### src/rtl/signal_pkg.sv
// Shared types and constants for the signal_shrink window decoder.
package signal_pkg;

    typedef enum logic [1:0] {
        IDLE,
        CNT,
        WAIT_LOW
    } shrink_st_e;

    localparam int ERR_CNT_W = 8;

endpackage

### src/rtl/signal_shrink_sat_cnt.sv
// Saturating event counter with synchronous clear; clear beats a same-cycle increment.
// Only present when SIGNAL_SHRINK_STAT_EN is defined.
`ifdef SIGNAL_SHRINK_STAT_EN
module sat_cnt #(
    parameter int W = 8
) (
    input  logic         i_clk,
    input  logic         i_rst,
    input  logic         i_clr,
    input  logic         i_inc,
    output logic [W-1:0] o_cnt
);

    logic [W-1:0] cnt_q;
    logic [W-1:0] cnt_d;

    always_comb begin
        cnt_d = cnt_q;
        if (i_clr) begin
            cnt_d = '0;
        end else if (i_inc && (cnt_q != {W{1'b1}})) begin
            cnt_d = cnt_q + W'(1);
        end
    end

    always_ff @(posedge i_clk) begin
        if (i_rst) begin
            cnt_q <= '0;
        end else begin
            cnt_q <= cnt_d;
        end
    end

    assign o_cnt = cnt_q;

endmodule
`endif

### src/rtl/signal_shrink.sv
// Recovers a single-cycle valid pulse from a stretched valid level and qualifies the window width/data.
// Define SIGNAL_SHRINK_STAT_EN to add the saturating error counter (i_err_cnt_clr / o_err_cnt).
module signal_shrink
    import signal_pkg::*;
#(
    parameter int EXTEND_CYC_NUM = 12,
    parameter int TOL_CYC_NUM    = 1,
    parameter int END_OF_LIST    = 1
) (
    input  logic                 i_clk,
    input  logic                 i_rst,
`ifdef SIGNAL_SHRINK_STAT_EN
    input  logic                 i_err_cnt_clr,
    output logic [ERR_CNT_W-1:0] o_err_cnt,
`endif
    input  logic                 i_vld,
    input  logic                 i_vld_data,
    output logic                 o_vld,
    output logic                 o_vld_data,
    output logic                 o_err_short,
    output logic                 o_err_long,
    output logic                 o_err_data,
    output logic                 o_busy
);

    localparam int CNT_W = $clog2(EXTEND_CYC_NUM + TOL_CYC_NUM + 2);
    localparam logic [CNT_W-1:0] CNT_MAX = CNT_W'(EXTEND_CYC_NUM + TOL_CYC_NUM);
    localparam logic [CNT_W-1:0] CNT_MIN = CNT_W'(EXTEND_CYC_NUM - TOL_CYC_NUM);

    shrink_st_e       state_q, state_d;
    logic [CNT_W-1:0] cnt_q, cnt_d;
    logic             data_q, data_d;
    logic             data_err_q, data_err_d;
    logic             vld_q, vld_d;
    logic             vld_data_q, vld_data_d;
    logic             err_short_q, err_short_d;
    logic             err_long_q, err_long_d;
    logic             err_data_q, err_data_d;
    logic             busy_q;

    always_comb begin
        state_d     = state_q;
        cnt_d       = cnt_q;
        data_d      = data_q;
        data_err_d  = data_err_q;
        vld_d       = 1'b0;
        vld_data_d  = 1'b0;
        err_short_d = 1'b0;
        err_long_d  = 1'b0;
        err_data_d  = 1'b0;
        unique case (state_q)
            IDLE: begin
                if (i_vld) begin
                    cnt_d      = CNT_W'(1);
                    data_d     = i_vld_data;
                    data_err_d = 1'b0;
                    state_d    = CNT;
                end
            end
            CNT: begin
                if (i_vld) begin
                    if (i_vld_data != data_q) begin
                        data_err_d = 1'b1;
                    end
                    // Window overran the band: report once, then ignore the rest of it.
                    if (cnt_q == CNT_MAX) begin
                        err_long_d = 1'b1;
                        state_d    = WAIT_LOW;
                    end else begin
                        cnt_d = cnt_q + CNT_W'(1);
                    end
                end else begin
                    if (cnt_q < CNT_MIN) begin
                        err_short_d = 1'b1;
                    end else if (data_err_q) begin
                        err_data_d = 1'b1;
                    end else begin
                        vld_d      = 1'b1;
                        vld_data_d = data_q;
                    end
                    state_d = IDLE;
                end
            end
            WAIT_LOW: begin
                if (!i_vld) begin
                    state_d = IDLE;
                end
            end
            default: state_d = WAIT_LOW;
        endcase
    end

    // Reset parks in WAIT_LOW so a window already in flight is never decoded.
    always_ff @(posedge i_clk) begin
        if (i_rst) begin
            state_q     <= WAIT_LOW;
            cnt_q       <= '0;
            data_q      <= 1'b0;
            data_err_q  <= 1'b0;
            vld_q       <= 1'b0;
            vld_data_q  <= 1'b0;
            err_short_q <= 1'b0;
            err_long_q  <= 1'b0;
            err_data_q  <= 1'b0;
            busy_q      <= 1'b0;
        end else begin
            state_q     <= state_d;
            cnt_q       <= cnt_d;
            data_q      <= data_d;
            data_err_q  <= data_err_d;
            vld_q       <= vld_d;
            vld_data_q  <= vld_data_d;
            err_short_q <= err_short_d;
            err_long_q  <= err_long_d;
            err_data_q  <= err_data_d;
            busy_q      <= (state_d != IDLE);
        end
    end

    assign o_vld       = vld_q;
    assign o_vld_data  = vld_data_q;
    assign o_err_short = err_short_q;
    assign o_err_long  = err_long_q;
    assign o_err_data  = err_data_q;
    assign o_busy      = busy_q;

`ifdef SIGNAL_SHRINK_STAT_EN
    sat_cnt #(
        .W(ERR_CNT_W)
    ) u_err_cnt (
        .i_clk (i_clk),
        .i_rst (i_rst),
        .i_clr (i_err_cnt_clr),
        .i_inc (err_short_q | err_long_q | err_data_q),
        .o_cnt (o_err_cnt)
    );
`endif

endmodule

### config.mk
export PLATFORM = asap7
export DESIGN_NAME = signal_shrink
export DESIGN_NICKNAME = d
export VERILOG_FILES = /design/src/rtl/signal_pkg.sv /design/src/rtl/signal_shrink_sat_cnt.sv /design/src/rtl/signal_shrink.sv
export SDC_FILE = /design/constraint.sdc
export NUM_CORES = 1
export LEC_CHECK = 0
export ABC_CLOCK_PERIOD_IN_PS = 250
export BUFFER_PORTS_ARGS = -buffer_cell BUFx3_ASAP7_75t_R
export CORE_MARGIN = 1.2
export CORE_UTILIZATION = 30
export CORNER = TC
export DETAILED_ROUTE_END_ITERATION = 7
export GPL_ROUTABILITY_DRIVEN = 0
export GPL_TIMING_DRIVEN = 0
export PLACE_DENSITY_LB_ADDON = 0.08
export SETUP_SLACK_MARGIN = 10.0
export SYNTH_ARGS = -nofsm -noshare
export SYNTH_HDL_FRONTEND = slang
export SYNTH_HIERARCHICAL = 1
export SYNTH_MINIMUM_KEEP_SIZE = 0
export SYNTH_SLANG_ARGS = --single-unit
export TNS_END_PERCENT = 20
### constraint.sdc
# times in ps, capacitances in fF
create_clock -name i_clk -period 250 [get_ports i_clk]
set_input_delay 12.5 -clock i_clk [delete_from_list [all_inputs] [get_ports i_clk]]
set_output_delay 12.5 -clock i_clk [all_outputs]
set_load 5 [all_outputs]
### asap7_excerpts/config.mk
# Some lines of asap7/config.mk
# The design's config.mk overrides what is set with ?=.
export DONT_USE_CELLS          = *x1p*_ASAP7* *xp*_ASAP7*
export DONT_USE_CELLS          += SDF* ICG*
export MIN_ROUTING_LAYER       ?= M2
export MIN_CLK_ROUTING_LAYER   ?= M4
export MAX_ROUTING_LAYER       ?= M7
### asap7_excerpts/tech.lef
# Some lines of asap7/lef/asap7_tech_1x_201209.lef
LAYER M2
  TYPE ROUTING ;
  DIRECTION HORIZONTAL ;
  WIDTH 0.018 ;
  PITCH 0.045 0.036 ;
END M2
LAYER M3
  TYPE ROUTING ;
  DIRECTION VERTICAL ;
  PITCH 0.036 ;
  WIDTH 0.018 ;
END M3
LAYER M4
  TYPE ROUTING ;
  DIRECTION HORIZONTAL ;
  PITCH 0.048 ;
  WIDTH 0.024 ;
END M4
LAYER M5
  TYPE ROUTING ;
  DIRECTION VERTICAL ;
  PITCH 0.048 ;
  WIDTH 0.024 ;
END M5
LAYER M6
  TYPE ROUTING ;
  DIRECTION HORIZONTAL ;
  PITCH 0.064 ;
  WIDTH 0.032 ;
END M6
LAYER M7
  TYPE ROUTING ;
  DIRECTION VERTICAL ;
  PITCH 0.064 ;
  WIDTH 0.032 ;
  TYPE ROUTING ;
  DIRECTION VERTICAL ;
END M7
# Some lines of asap7/lef/asap7sc7p5t_28_R_1x_220121a.lef
SITE asap7sc7p5t
  CLASS CORE ;
  SIZE 0.054 BY 0.270 ;
END asap7sc7p5t
### asap7_excerpts/setRC.tcl
# Some lines of asap7/setRC.tcl
# Resistance in kohm and capacitance in fF, per um of wire. Final timing uses extracted values instead.
set_layer_rc -layer M2 -resistance 4.62311E-02 -capacitance 1.84542E-01
set_layer_rc -layer M3 -resistance 3.63251E-02 -capacitance 1.53955E-01
set_layer_rc -layer M4 -resistance 2.03083E-02 -capacitance 1.89434E-01
set_layer_rc -layer M5 -resistance 1.93005E-02 -capacitance 1.71593E-01
set_layer_rc -layer M6 -resistance 1.18619E-02 -capacitance 1.76146E-01
set_layer_rc -layer M7 -resistance 1.25311E-02 -capacitance 1.47030E-01
set_wire_rc -signal -resistance 3.23151E-02 -capacitance 1.73323E-01
set_wire_rc -clock -resistance 5.13971E-02 -capacitance 1.44549E-01
### asap7_excerpts/cells.lib
/* Parts of the Liberty data used for synthesis and timing (excerpt, values as in the source).
   Cells: for some kinds of gate, the type with the most instances after synthesis of the first run.
   Some cells of the worst setup path after layout of the first run are included. Delay tables are
   given for some arcs of that path. Units and nominal conditions, the same in each file, are given
   once. Everything else is left out. */
/* asap7/lib/NLDM/asap7sc7p5t_AO_RVT_TT_nldm_211120.lib.gz */
library (asap7sc7p5t_AO_RVT_TT_nldm_211120) {
  delay_model : table_lookup;
  capacitive_load_unit (1,ff);
  leakage_power_unit : "1pW";
  time_unit : "1ps";
  voltage_unit : "1V";
  nom_temperature : 25;
  nom_voltage : 0.7;
  operating_conditions (PVT_0P7V_25C) {
    process : 1;
    temperature : 25;
    voltage : 0.7;
  }
  cell (AO21x1_ASAP7_75t_R) {
    area : 0.08748;
    leakage_power () {
      value : 121.333;
    }
    pin (Y) {
      direction : output;
      function : "(A1 * A2) + (B)";
    }
    pin (A1) {
      direction : input;
      capacitance : 0.556025;
    }
    pin (A2) {
      direction : input;
      capacitance : 0.57002;
    }
    pin (B) {
      direction : input;
      capacitance : 0.570737;
    }
  }
}
/* asap7/lib/NLDM/asap7sc7p5t_INVBUF_RVT_TT_nldm_220122.lib.gz */
library (asap7sc7p5t_INVBUF_RVT_TT_nldm_211120) {
  lu_table_template (delay_template_7x7_x1) {
    variable_1 : input_net_transition;
    variable_2 : total_output_net_capacitance;
  }
  cell (INVx1_ASAP7_75t_R) {
    area : 0.04374;
    leakage_power () {
      value : 51.1588;
    }
    pin (Y) {
      direction : output;
      function : "!A";
    }
    pin (A) {
      direction : input;
      capacitance : 0.619928;
    }
  }
  cell (INVx2_ASAP7_75t_R) {
    area : 0.05832;
    pin (Y) {
      direction : output;
      function : "!A";
      timing () {
        related_pin : "A";
        timing_sense : negative_unate;
        timing_type : combinational;
        cell_fall (delay_template_7x7_x1) {
          index_1 ("5, 10, 20, 40, 80, 160, 320");
          index_2 ("1.44, 2.88, 5.76, 11.52, 23.04, 46.08, 92.16");
          values ( \
            "5.72438, 8.12161, 12.8499, 22.1735, 40.862, 78.2716, 153.012", \
            "7.30973, 9.83937, 14.5092, 23.8839, 42.5137, 79.938, 154.639", \
            "9.59509, 12.9774, 18.1067, 27.4291, 46.1422, 83.5147, 158.124", \
            "12.5998, 17.2747, 24.2315, 34.7631, 53.3924, 90.5851, 165.239", \
            "16.4394, 22.9061, 32.6405, 46.77, 67.9027, 104.956, 179.416", \
            "21.1929, 30.1373, 43.4081, 62.7872, 91.71, 134.283, 208.809", \
            "26.7563, 38.9331, 57.5861, 84.5454, 124.127, 182.486, 267.653" \
          );
        }
      }
    }
    pin (A) {
      direction : input;
      capacitance : 1.19281;
    }
  }
}
/* asap7/lib/NLDM/asap7sc7p5t_OA_RVT_TT_nldm_211120.lib.gz */
library (asap7sc7p5t_OA_RVT_TT_nldm_211120) {
  cell (OA211x2_ASAP7_75t_R) {
    area : 0.11664;
    leakage_power () {
      value : 158.446;
    }
    pin (Y) {
      direction : output;
      function : "(A1 * B * C) + (A2 * B * C)";
    }
    pin (A1) {
      direction : input;
      capacitance : 0.488092;
    }
    pin (A2) {
      direction : input;
      capacitance : 0.516908;
    }
    pin (B) {
      direction : input;
      capacitance : 0.393812;
    }
    pin (C) {
      direction : input;
      capacitance : 0.404454;
    }
  }
}
/* asap7/lib/NLDM/asap7sc7p5t_SEQ_RVT_TT_nldm_220123.lib */
library (asap7sc7p5t_SEQ_RVT_TT_nldm_220123) {
  cell (DFFHQNx1_ASAP7_75t_R) {
    area : 0.2916;
    leakage_power () {
      value : 229.737;
    }
    pin (QN) {
      direction : output;
      function : "IQN";
    }
    pin (CLK) {
      direction : input;
      capacitance : 0.474736;
    }
    pin (D) {
      direction : input;
      capacitance : 0.558822;
    }
    ff (IQN,IQNN) {
      clocked_on : "CLK";
      next_state : "!D";
    }
  }
}
/* asap7/lib/NLDM/asap7sc7p5t_SIMPLE_RVT_TT_nldm_211120.lib.gz */
library (asap7sc7p5t_SIMPLE_RVT_TT_nldm_211120) {
  lu_table_template (delay_template_7x7_x1) {
    variable_1 : input_net_transition;
    variable_2 : total_output_net_capacitance;
  }
  cell (AND3x1_ASAP7_75t_R) {
    area : 0.08748;
    leakage_power () {
      value : 100.76;
    }
    pin (Y) {
      direction : output;
      function : "(A * B * C)";
    }
    pin (A) {
      direction : input;
      capacitance : 0.589755;
    }
    pin (B) {
      direction : input;
      capacitance : 0.553015;
    }
    pin (C) {
      direction : input;
      capacitance : 0.55229;
    }
  }
  cell (OR3x2_ASAP7_75t_R) {
    area : 0.10206;
    pin (Y) {
      direction : output;
      function : "(A) + (B) + (C)";
      timing () {
        related_pin : "C";
        timing_sense : positive_unate;
        timing_type : combinational;
        cell_fall (delay_template_7x7_x1) {
          index_1 ("5, 10, 20, 40, 80, 160, 320");
          index_2 ("1.44, 2.88, 5.76, 11.52, 23.04, 46.08, 92.16");
          values ( \
            "35.0402, 39.1877, 45.799, 56.8547, 76.6244, 114.465, 189.48", \
            "36.1763, 40.3225, 46.9183, 57.9874, 77.7488, 115.599, 190.615", \
            "38.1917, 42.3487, 48.9779, 60.0371, 79.8043, 117.647, 192.675", \
            "42.0813, 46.2295, 52.843, 63.8436, 83.6166, 121.312, 196.322", \
            "48.1552, 52.4161, 59.243, 70.4861, 90.3417, 128.208, 203.253", \
            "57.3211, 61.8759, 69.0057, 80.5717, 100.905, 138.785, 213.782", \
            "71.7453, 76.6106, 84.2146, 96.2526, 116.785, 155.01, 230.372" \
          );
        }
      }
    }
    pin (A) {
      direction : input;
      capacitance : 0.59146;
    }
    pin (B) {
      direction : input;
      capacitance : 0.551112;
    }
    pin (C) {
      direction : input;
      capacitance : 0.58047;
    }
  }
}
* The excerpt's cells in the synthesized netlist of the first run *
instances and area
  cell                           count  area of all instances (sq um)
  DFFHQNx1                       14     4.082
  INVx1                          11     0.481
  OA211x2                        6      0.700
  AND3x1                         6      0.525
  AO21x1                         5      0.437
  INVx2                          3      0.175
  OR3x2                          1      0.102
  types not in the excerpt (16)  27     3.106
  all cells                      73     9.608

* Cell delays on the worst setup path of the routed design of the first run *
With extracted wires. A load is pins plus wire; the timer also models wire resistance, so a delay can differ from the table's value at that load.

start of the path
  path type = flip-flop to flip-flop
  launch clock arrival = 42.0 ps

arc by arc
  cell      timing arc  edge in and out  input wire delay (ps)  input slew (ps)  fanout  load capacitance (fF)  cell delay (ps)  output arrival (ps)
  DFFHQNx1  CLK to QN   rise to rise     0.0                    26.0             7       5.61                   78.6             120.5
  INVx2     A to Y      rise to fall     0.4                    61.3             4       2.45                   18.6             139.5
  OR4x1     A to Y      fall to fall     0.1                    21.6             1       0.91                   36.3             176.0
  OR3x2     C to Y      fall to fall     0.1                    15.6             3       6.74                   49.6             225.7
  NOR3x2    C to Y      fall to rise     0.7                    34.0             1       0.62                   16.2             242.6

end of the path
  arrival = 242.7 ps
  required time = 282.1 ps
  setup slack = 39.4 ps

==> summary.txt, run 1 <==
Clock tree
  • CTS buffer count: 3
  • CTS Hold Bufs: 4
  • Max clock buf depth: 2
  • CTS tree: built
  • Postcts setup bufs: 0
  • CTS resizes: 0
  • Clk sinks: 14
  • H-tree levels: 1
  • Worst-skew pair later-pin latency: 43 ps
  • Clk root buf: BUFx2
  • Worst-path clk slew: 27 ps

STA
  • Fin crit share: 84.2%
  • Slew margin rel.: 80.8%
  • Final hold vios: 0
  • Unrepaired setup endpoints after global routing: no
  • Final TNS setup: 0 ps
  • Pins Over Slew Limit: 0
  • Worst-case clock skew: 3.14 ps
  • Fmax achieved: 4750 MHz
  • Tmin final: 211 ps
  • Final setup vio count: 0
  • Worst-margin pin slew: 61.3 ps

Min path
  • Worst hold path type: input pin to register

Final layout
  • Reg area: 4.08 um2
  • Synthesis-to-finish area growth: 26.0%
  • Footprint of the multi-input gates: 4.72 um2
  • Fraction of layout cells with a size suffix above 1: 44.9%
  • Fillcell total: 148
  • Nets: 94
  • Diode count: 0

Route
  • 1st-iter DRT viols: 25
  • Routed wire length: 148 um
  • Post-route ant nets: 0
  • Drt wl/cell: 1.15 um
  • M4 wire length: 11 um
  • Length of routed M3 wiring: 66 um
  • DR DRC count: 0
  • Vias/cell: 4.78
  • Vias: 617
  • DRT M2 WL: 67 um
  • TritonRoute pass-1 iters: 2

Worst setup path
  • Critical path origin: state_q[1]$_SDFF_PP1_
  • Flop2flop setup slack: 39 ps
  • Reg2Reg Depth: 4
  • Crit Reg-Reg Startpoint: state_q[1]$_SDFF_PP1_
  • Startpoint class of the critical path: register
  • R2R Path End: o_vld_data$_SDFF_PP0_
  • WS Path Type: register to register
  • CP endpoint kind: register
  • Worst EP arrival: 243 ps
  • CP Capture Point: o_vld_data$_SDFF_PP0_
  • Crit-path max FO: 7
  • Worst EP required: 282 ps

Global route
  • Gr ovfl total: 0
  • Vias in the first global route: 575
  • Largest net degree at the start of global routing: 11
  • Tot GR Track Use: 2.99%
  • First-pass GRT wire length: 248 um

Die
  • Vert. Die Dim: 8.06 um
  • Core Region: 30.3 um2
  • Die area: 64.9 um2
  • Die width: 8.06 um
  • IO Pins: 10
  • Site Rows: 20
  • Initial core utilization: 31.7%

Power
  • Leakage: 10.4 nW
  • PwrDens: 10300 nW/um2
  • Max VDD drop: 0.00373 V
  • Pwr Total: 0.125 mW

Synth
  • YS warnings: 32
  • Register bit total from synthesis: 14
  • Sequential area share after synthesis: 42.5%
  • Syn Area/Cell: 0.132 um2
  • Net Count, Synth: 77
  • Mapped Cells: 73
  • Distinct cells, synth: 23
  • Cell Area, Synth: 9.61 um2

Run status
  • Status: finished clean

Place
  • Port-buffer cells: 8
  • DPL Wire Length: 113 um

Job
  • Max-Cap Viols: 0
-- layout make-up --
cell class	instances	share of cell area, %
flip-flops and latches	14	33.7
multi-input cells	44	39.0
clock buffers	4	2.77
well taps	40	9.64
repair buffers	12	8.19
inverters	14	5.42
plain buffers	1	1.20
-- cell usage in the layout (no fill, tap or decap) --
| cell | count |
|---|---|
| AND2x2 | 4 |
| OR3x1 | 1 |
| OA21x2 | 2 |
| AND4x2 | 1 |
| NAND2x1 | 3 |
| INVx1 | 11 |
| XNOR2x2 | 1 |
| NOR3x2 | 1 |
| BUFx6f | 1 |
| BUFx2 | 7 |
| OR5x1 | 1 |
| AO211x2 | 1 |
| AO21x1 | 5 |
| AND5x1 | 1 |
| INVx2 | 3 |
| BUFx4f | 1 |
| AND4x1 | 1 |
| AND3x1 | 6 |
| NOR2x2 | 2 |
| BUFx3 | 8 |
| NOR2x1 | 5 |
| OR4x1 | 1 |
| OR2x2 | 1 |
| DFFHQNx1 | 14 |
| OR3x2 | 1 |
| OA211x2 | 6 |
-- critical path: stages, from the launching register on --
cell and delay [ps]:
DFFHQNx1 79, INVx2 19, OR4x1 36, OR3x2 50, NOR3x2 16
-- metal layers --
metal  part of all wire (%)  track usage [%]
M7                        0                0
M6                        0                0
M5                      2.7             1.46
M4                      7.4             1.36
M3                       45             4.71
M2                       45             7.29
-- logic make-up after synthesis --
group	after synthesis	share of synthesized area, %
AOI/OAI and AO/OA	14	16.4
xor gates and xnor gates	1	1.67
buffers and inverters	15	8.35
and+or+nand+nor	29	31.1
DFF	14	42.5
-- where the power goes --
group / internal (mW) / switching [mW] / leakage (nW) / total (mW)
clock: 0.0196 / 0.0220 / 0.341 / 0.0416
sequential: 0.0678 / 0.00242 / 3.09 / 0.0702
combinational: 0.00672 / 0.00656 / 6.93 / 0.0133
total: 0.0941 / 0.0310 / 10.4 / 0.125
-- worst min path at each step --
stage,end,depth (start not counted),startpoint,slack (ps)
floorplan,state_q[0]$_SDFF_PP0_,1,i_rst,10
global placement,state_q[0]$_SDFF_PP0_,2,i_rst,34
detailed placement,state_q[0]$_SDFF_PP0_,2,i_rst,34
CTS,o_err_long$_SDFF_PP0_,3,i_vld,3
global route,o_err_long$_SDFF_PP0_,3,i_vld,4
finish,o_err_long$_SDFF_PP0_,3,i_vld,4
-- synth_stat cells --
| master | count | area share [%] |
|---|---|---|
| DFFHQNx1 | 14 | 42 |
| INVx1 | 11 | 5.0 |
| AND3x1 | 6 | 5.5 |
| OA211x2 | 6 | 7.3 |
| AO21x1 | 5 | 4.6 |
| NOR2x1 | 5 | 4.6 |
| AND2x2 | 4 | 3.6 |
| INVx2 | 3 | 1.8 |
| NAND2x1 | 3 | 2.7 |
| NOR2x2 | 2 | 3.0 |
| OA21x2 | 2 | 2.1 |
| AND4x1 | 1 | 1.1 |
| AND4x2 | 1 | 1.2 |
| AND5x1 | 1 | 1.2 |
| AO211x2 | 1 | 2.4 |
| BUFx6f | 1 | 1.5 |
| NOR3x2 | 1 | 3.0 |
| OR2x2 | 1 | 0.91 |
| OR3x1 | 1 | 0.91 |
| OR3x2 | 1 | 1.1 |
| OR4x1 | 1 | 1.1 |
| OR5x1 | 1 | 1.2 |
| XNOR2x2 | 1 | 1.7 |
-- registers in the layout (all words and copies together) (netlist names) --
signal       flops
o_err_short      1
o_err_data       1
o_vld_data       1
o_vld            1
o_err_long       1
data_q           1
cnt_q            4
state_q          2
data_err_q       1
o_busy           1
-- per-stage QoR --
stage	setup WS, ps	instance area [um2]	utilization, %	cells	hold WS, ps
after floorplan	46.3	9.61	-	73	9.91
after global placement	36.6	11.5	37.8	121	34.1
after detailed placement	38.2	11.5	37.8	121	34.4
after CTS	40.3	12.1	39.9	129	3.00
after global routing	32.7	12.1	39.9	129	3.75
final	39.4	12.1	39.9	129	3.54
Power figures use the tool's default switching activity.
==> inputs of run 2 (changes only) <==
--- a/config.mk
+++ b/config.mk
@@ -5,7 +5,7 @@
 export SDC_FILE = /design/constraint.sdc
 export NUM_CORES = 1
 export LEC_CHECK = 0
-export ABC_CLOCK_PERIOD_IN_PS = 250
+export ABC_CLOCK_PERIOD_IN_PS = 191
 export BUFFER_PORTS_ARGS = -buffer_cell BUFx3_ASAP7_75t_R
 export CORE_MARGIN = 1.2
 export CORE_UTILIZATION = 30
==> constraint.sdc (replaced) <==
# times in ps, capacitances in fF
create_clock -name i_clk -period 191 [get_ports i_clk]
set_input_delay 9.55 -clock i_clk [delete_from_list [all_inputs] [get_ports i_clk]]
set_output_delay 9.55 -clock i_clk [all_outputs]
set_load 5 [all_outputs]
==> summary.txt, run 2 (same netlist as run 1, synthesis figures left out) <==
Run status
  • Failing checks: negative setup slack
  • Status: complete, but fails checks

Clock tree
  • Worst-skew pair later-pin latency: 44 ps
  • Max clock buf depth: 2
  • CTS tree: built
  • CTS buffer count: 3
  • Clk sinks: 14
  • H-tree levels: 1
  • Clk root buf: BUFx2
  • Worst-path clk slew: 29 ps

Die
  • Site Rows: 20
  • Vert. Die Dim: 8.06 um
  • Core Region: 30.3 um2
  • Die width: 8.06 um
  • Initial core utilization: 31.7%
  • IO Pins: 10
  • Die area: 64.9 um2

Final layout
  • Nets: 104
  • Fraction of layout cells with a size suffix above 1: 52.5%
  • Fillcell total: 158
  • Synthesis-to-finish area growth: 35.8%
  • Reg area: 4.10 um2
  • Biggest register: cnt_q
  • Final Instance Area: 13.0 um2
  • Max reg flops: 4
  • Diode count: 0
  • Filler-free cell count of the finished design: 139
  • Final Util: 43.0%
  • Commonest non-fill, non-tap cells in the layout: BUFx3, DFFHQNx1, INVx1
  • Regs by FF count: cnt_q: 4 flops, state_q: 2 flops
  • Commonest non-fill, non-tap cell in the layout: BUFx3
  • Footprint of the multi-input gates: 4.80 um2

Worst setup path
  • R2R Path End: o_vld_data$_SDFF_PP0_
  • Flop2flop setup slack: -6 ps
  • Reg2Reg Depth: 4
  • CP endpoint kind: register
  • WS Path Type: register to register
  • Worst EP required: 222 ps
  • Critical path origin: cnt_q[1]$_SDFFE_PP0P_
  • Crit-path max FO: 5
  • Startpoint class of the critical path: register
  • Worst EP arrival: 228 ps
  • Crit Reg-Reg Startpoint: cnt_q[1]$_SDFFE_PP0P_

Route
  • Routed wire length: 166 um
  • 1st-iter DRT viols: 35
  • DR DRC count: 0
  • TritonRoute pass-1 iters: 2
  • Vias: 694
  • Vias/cell: 4.99
  • Post-route ant nets: 0
  • Drt wl/cell: 1.19 um

Power
  • Leakage: 12.3 nW
  • PwrDens: 12900 nW/um2
  • Max VDD drop: 0.00529 V
  • Pwr Total: 0.169 mW

Place
  • Port-buffer cells: 8
  • Placed Area: 11.5 um2
  • DPL Wire Length: 110 um
  • Place WS: -17.4 ps
  • Placed cells: 121

Global route
  • Gr ovfl total: 0
  • Vias in the first global route: 639
  • First-pass GRT wire length: 290 um
  • Tot GR Track Use: 3.44%
  • Largest net degree at the start of global routing: 11

STA
  • Setup WS post-layout: -6.01 ps
  • Slew margin rel.: 83.0%
  • Worst-case clock skew: 3.26 ps
  • Fmax achieved: 5080 MHz
  • Final setup vio count: 4
  • Final hold vios: 0
  • Pins Over Slew Limit: 0
  • Fin crit share: 103%
  • Fin Hold WS: 9.95 ps
  • Unrepaired setup endpoints after global routing: yes
  • Tmin final: 197 ps
  • Worst-margin pin slew: 54.5 ps
  • Final TNS setup: -16.4 ps

Min path
  • Worst hold path type: input pin to register
  • Hold path cells: 3
  • Min-Delay Endpoint: state_q[1]$_SDFF_PP1_
  • Hold Startpoint: i_rst

Job
  • Max-Cap Viols: 0
==> run 2: worst max-delay path by stage <==
stage	end	depth (start not counted)
CTS	o_vld_data$_SDFF_PP0_	4
global placement	cnt_q[3]$_SDFFE_PP0P_	4
detailed placement	cnt_q[3]$_SDFFE_PP0P_	4
floorplan	o_vld_data$_SDFF_PP0_	4
finish	o_vld_data$_SDFF_PP0_	4
global route	o_vld_data$_SDFF_PP0_	4
==> run 2: cell type report <==
cell class / instances / area share (%)
Tap cell: 40 / 8.94
Clock buffer: 4 / 2.57
Timing Repair Buffer: 22 / 14.2
Inverter: 14 / 5.03
Buffer: 1 / 1.12
Multi-Input combinational cell: 44 / 36.8
Sequential cell: 14 / 31.4
==> run 2: what timing repair did <==
| item | in CTS | in global routing |
|---|---|---|
| endpoints found under the hold margin | 5 | 0 |
| resized for setup | 2 | 1 |
| cloned | 0 | 0 |
| pin swaps | 9 | 2 |
| setup endpoints to repair | 8 | 7 |
| setup buffers | 9 | 0 |
| hold buffers | 5 | 0 |
==> run 2: layer usage <==
layer | routed length (um) | track usage [%] | share of wire, %
M5 | 5 | 1.33 | 3.0
M3 | 80 | 6.13 | 48
M4 | 14 | 1.86 | 8.4
M6 | 0 | 0 | 0
M2 | 66 | 7.62 | 40
M7 | 0 | 0 | 0
==> run 2: worst max-delay path: stages, from the launching register on <==
cell	delay [ps]
DFFHQNx1	70
OR2x2	33
AND2x4	20
OR3x2	48
NOR3x2	13
==> run 2: where the power goes <==
part	total, mW	switching, mW	internal [mW]
clock	0.0562	0.0305	0.0257
sequential	0.0916	0.00276	0.0888
combinational	0.0209	0.00973	0.0111
total	0.169	0.0430	0.126
==> inputs of run 3 (changes only) <==
--- a/config.mk
+++ b/config.mk
@@ -13,6 +13,7 @@
 export DETAILED_ROUTE_END_ITERATION = 7
 export GPL_ROUTABILITY_DRIVEN = 0
 export GPL_TIMING_DRIVEN = 0
+export MAX_ROUTING_LAYER = M5
 export PLACE_DENSITY_LB_ADDON = 0.08
 export SETUP_SLACK_MARGIN = 10.0
 export SYNTH_ARGS = -nofsm -noshare
==> constraint.sdc (replaced) <==
# times in ps, capacitances in fF
create_clock -name i_clk -period 191 [get_ports i_clk]
set_input_delay 9.55 -clock i_clk [delete_from_list [all_inputs] [get_ports i_clk]]
set_output_delay 9.55 -clock i_clk [all_outputs]
set_load 10 [all_outputs]
==> summary.txt, run 3 (same netlist as run 1, synthesis figures left out) <==
Worst setup path
  • CP endpoint kind: register
  • Startpoint class of the critical path: register
  • WS Path Type: register to register
  • Crit-path max FO: 5
  • Worst EP required: 222 ps
  • Worst EP arrival: 228 ps

Clock tree
  • Worst-skew pair later-pin latency: 43 ps
  • Worst-path clk slew: 29 ps
  • H-tree levels: 1
  • Clk root buf: BUFx2
  • Max clock buf depth: 2
  • CTS tree: built
  • CTS buffer count: 3
  • Clk sinks: 14

Route
  • Length of routed M3 wiring: 80 um
  • Vias: 685
  • Drt wl/cell: 1.20 um
  • M4 wire length: 16 um
  • TritonRoute pass-1 iters: 3
  • Post-route ant nets: 0
  • Routed wire length: 167 um
  • 1st-iter DRT viols: 33
  • DR DRC count: 0
  • DRT M2 WL: 65 um
  • Max Used Layer: M5
  • Vias/cell: 4.93

Global route
  • Largest net degree at the start of global routing: 11
  • Vias in the first global route: 639
  • First-pass GRT wire length: 290 um
  • Tot GR Track Use: 4.48%
  • Gr ovfl total: 0

Final layout
  • Diode count: 0
  • Nets: 104
  • Regs by FF count: cnt_q: 4 flops, state_q: 2 flops
  • Biggest register: cnt_q
  • Synthesis-to-finish area growth: 35.8%
  • Max reg flops: 4
  • Final Util: 43.0%
  • Commonest non-fill, non-tap cells in the layout: BUFx3, DFFHQNx1, INVx1
  • Commonest non-fill, non-tap cell in the layout: BUFx3
  • Fraction of layout cells with a size suffix above 1: 52.5%

STA
  • Fin crit share: 103%
  • Tmin final: 197 ps
  • Unrepaired setup endpoints after global routing: yes
  • Setup WS post-layout: -5.93 ps
  • Worst-case clock skew: 3.26 ps
  • Final TNS setup: -16.0 ps
  • Final setup vio count: 4
  • Slew margin rel.: 83.0%
  • Fin Hold WS: 10.2 ps
  • Pins Over Slew Limit: 0
  • Fmax achieved: 5080 MHz
  • Worst-margin pin slew: 54.5 ps
  • Final hold vios: 0

Power
  • Pint: 0.126 mW
  • Max VDD drop: 0.00544 V
  • Combinational power share: 12.8%
  • Sw Ratio: 25.8%
  • Pwr Total: 0.170 mW
  • Clock power share: 33.2%
  • Sequential share of power: 54.0%
  • NetSw: 0.0438 mW
  • PwrDens: 13000 nW/um2
  • Leakage: 12.3 nW

Run status
  • Status: complete, but fails checks
  • Failing checks: negative setup slack

Place
  • DPL Wire Length: 110 um
  • Port-buffer cells: 8

Die
  • Die width: 8.06 um
  • Vert. Die Dim: 8.06 um
  • Die area: 64.9 um2
  • Core Region: 30.3 um2
  • Initial core utilization: 31.7%
  • IO Pins: 10
  • Site Rows: 20

Min path
  • Worst hold path type: input pin to register

Job
  • Max-Cap Viols: 0
==> run 3: cell counts in the layout (fill, tap and decap cells not counted) <==
No cell type changed its count.
==> run 3: path summary, 6_finish.rpt <==
kind                                         startpoint               endpoint  slack [ps]  cells past startpoint
worst max-delay path              cnt_q[1]$_SDFFE_PP0P_  o_vld_data$_SDFF_PP0_          -6                      4
worst min-delay path                              i_rst  state_q[1]$_SDFF_PP1_          10                      3
worst max register to register    cnt_q[1]$_SDFFE_PP0P_  o_vld_data$_SDFF_PP0_          -6                      4
worst min register to register  data_err_q$_SDFFE_PP0P_  o_err_data$_SDFF_PP0_          57                      1
==> run 3: what timing repair did <==
action                     CTS  global route
setup endpoints to repair    8             7
gates cloned                 0             0
resized for setup            2             1
hold buffers                 5             0
setup buffers                9             0
hold endpoints to repair     5             0
pin swaps                    9             2
==> run 3: per-layer routing <==
metal | up-vias | GRT usage (%)
M1 | 296 | -
M3 | 39 | 6.13
M2 | 344 | 7.68
M4 | 6 | 1.80
M6 | 0 | -
M7 | - | -
M5 | 0 | 1.33
==> run 3: power by group through the flow <==
stage	Sequential, mW	Combinational [mW]	Clock [mW]
3_5_place_dp	0.0956	0.0167	0
2_1_floorplan	0.0953	0.0134	0
4_1_cts	0.0916	0.0215	0.0566
5_1_grt	0.0918	0.0228	0.0602
3_3_place_gp	0.0956	0.0169	0
6_report	0.0916	0.0217	0.0562
==> run 3: critical path: stages, from the launching register on <==
cell,delay (ps)
DFFHQNx1,69
OR2x2,33
AND2x4,20
OR3x2,48
NOR3x2,13
==> run 3: cell type report <==
type                            count  area [um2]
Timing Repair Buffer               22        1.85
Tap cell                           40        1.17
Inverter                           14       0.656
Buffer                              1       0.146
Clock buffer                        4       0.335
Sequential cell                    14        4.10
Multi-Input combinational cell     44        4.80
Fill cell                         158        17.3
==> run 3: per-stage QoR <==
stage	instances	cell area, um2	setup WS (ps)
2_1_floorplan	73	9.61	-9.03
3_3_place_gp	121	11.5	-19.8
3_5_place_dp	121	11.5	-17.5
4_1_cts	139	13.0	-6.39
5_1_grt	139	13.0	-11.7
6_report	139	13.0	-5.93
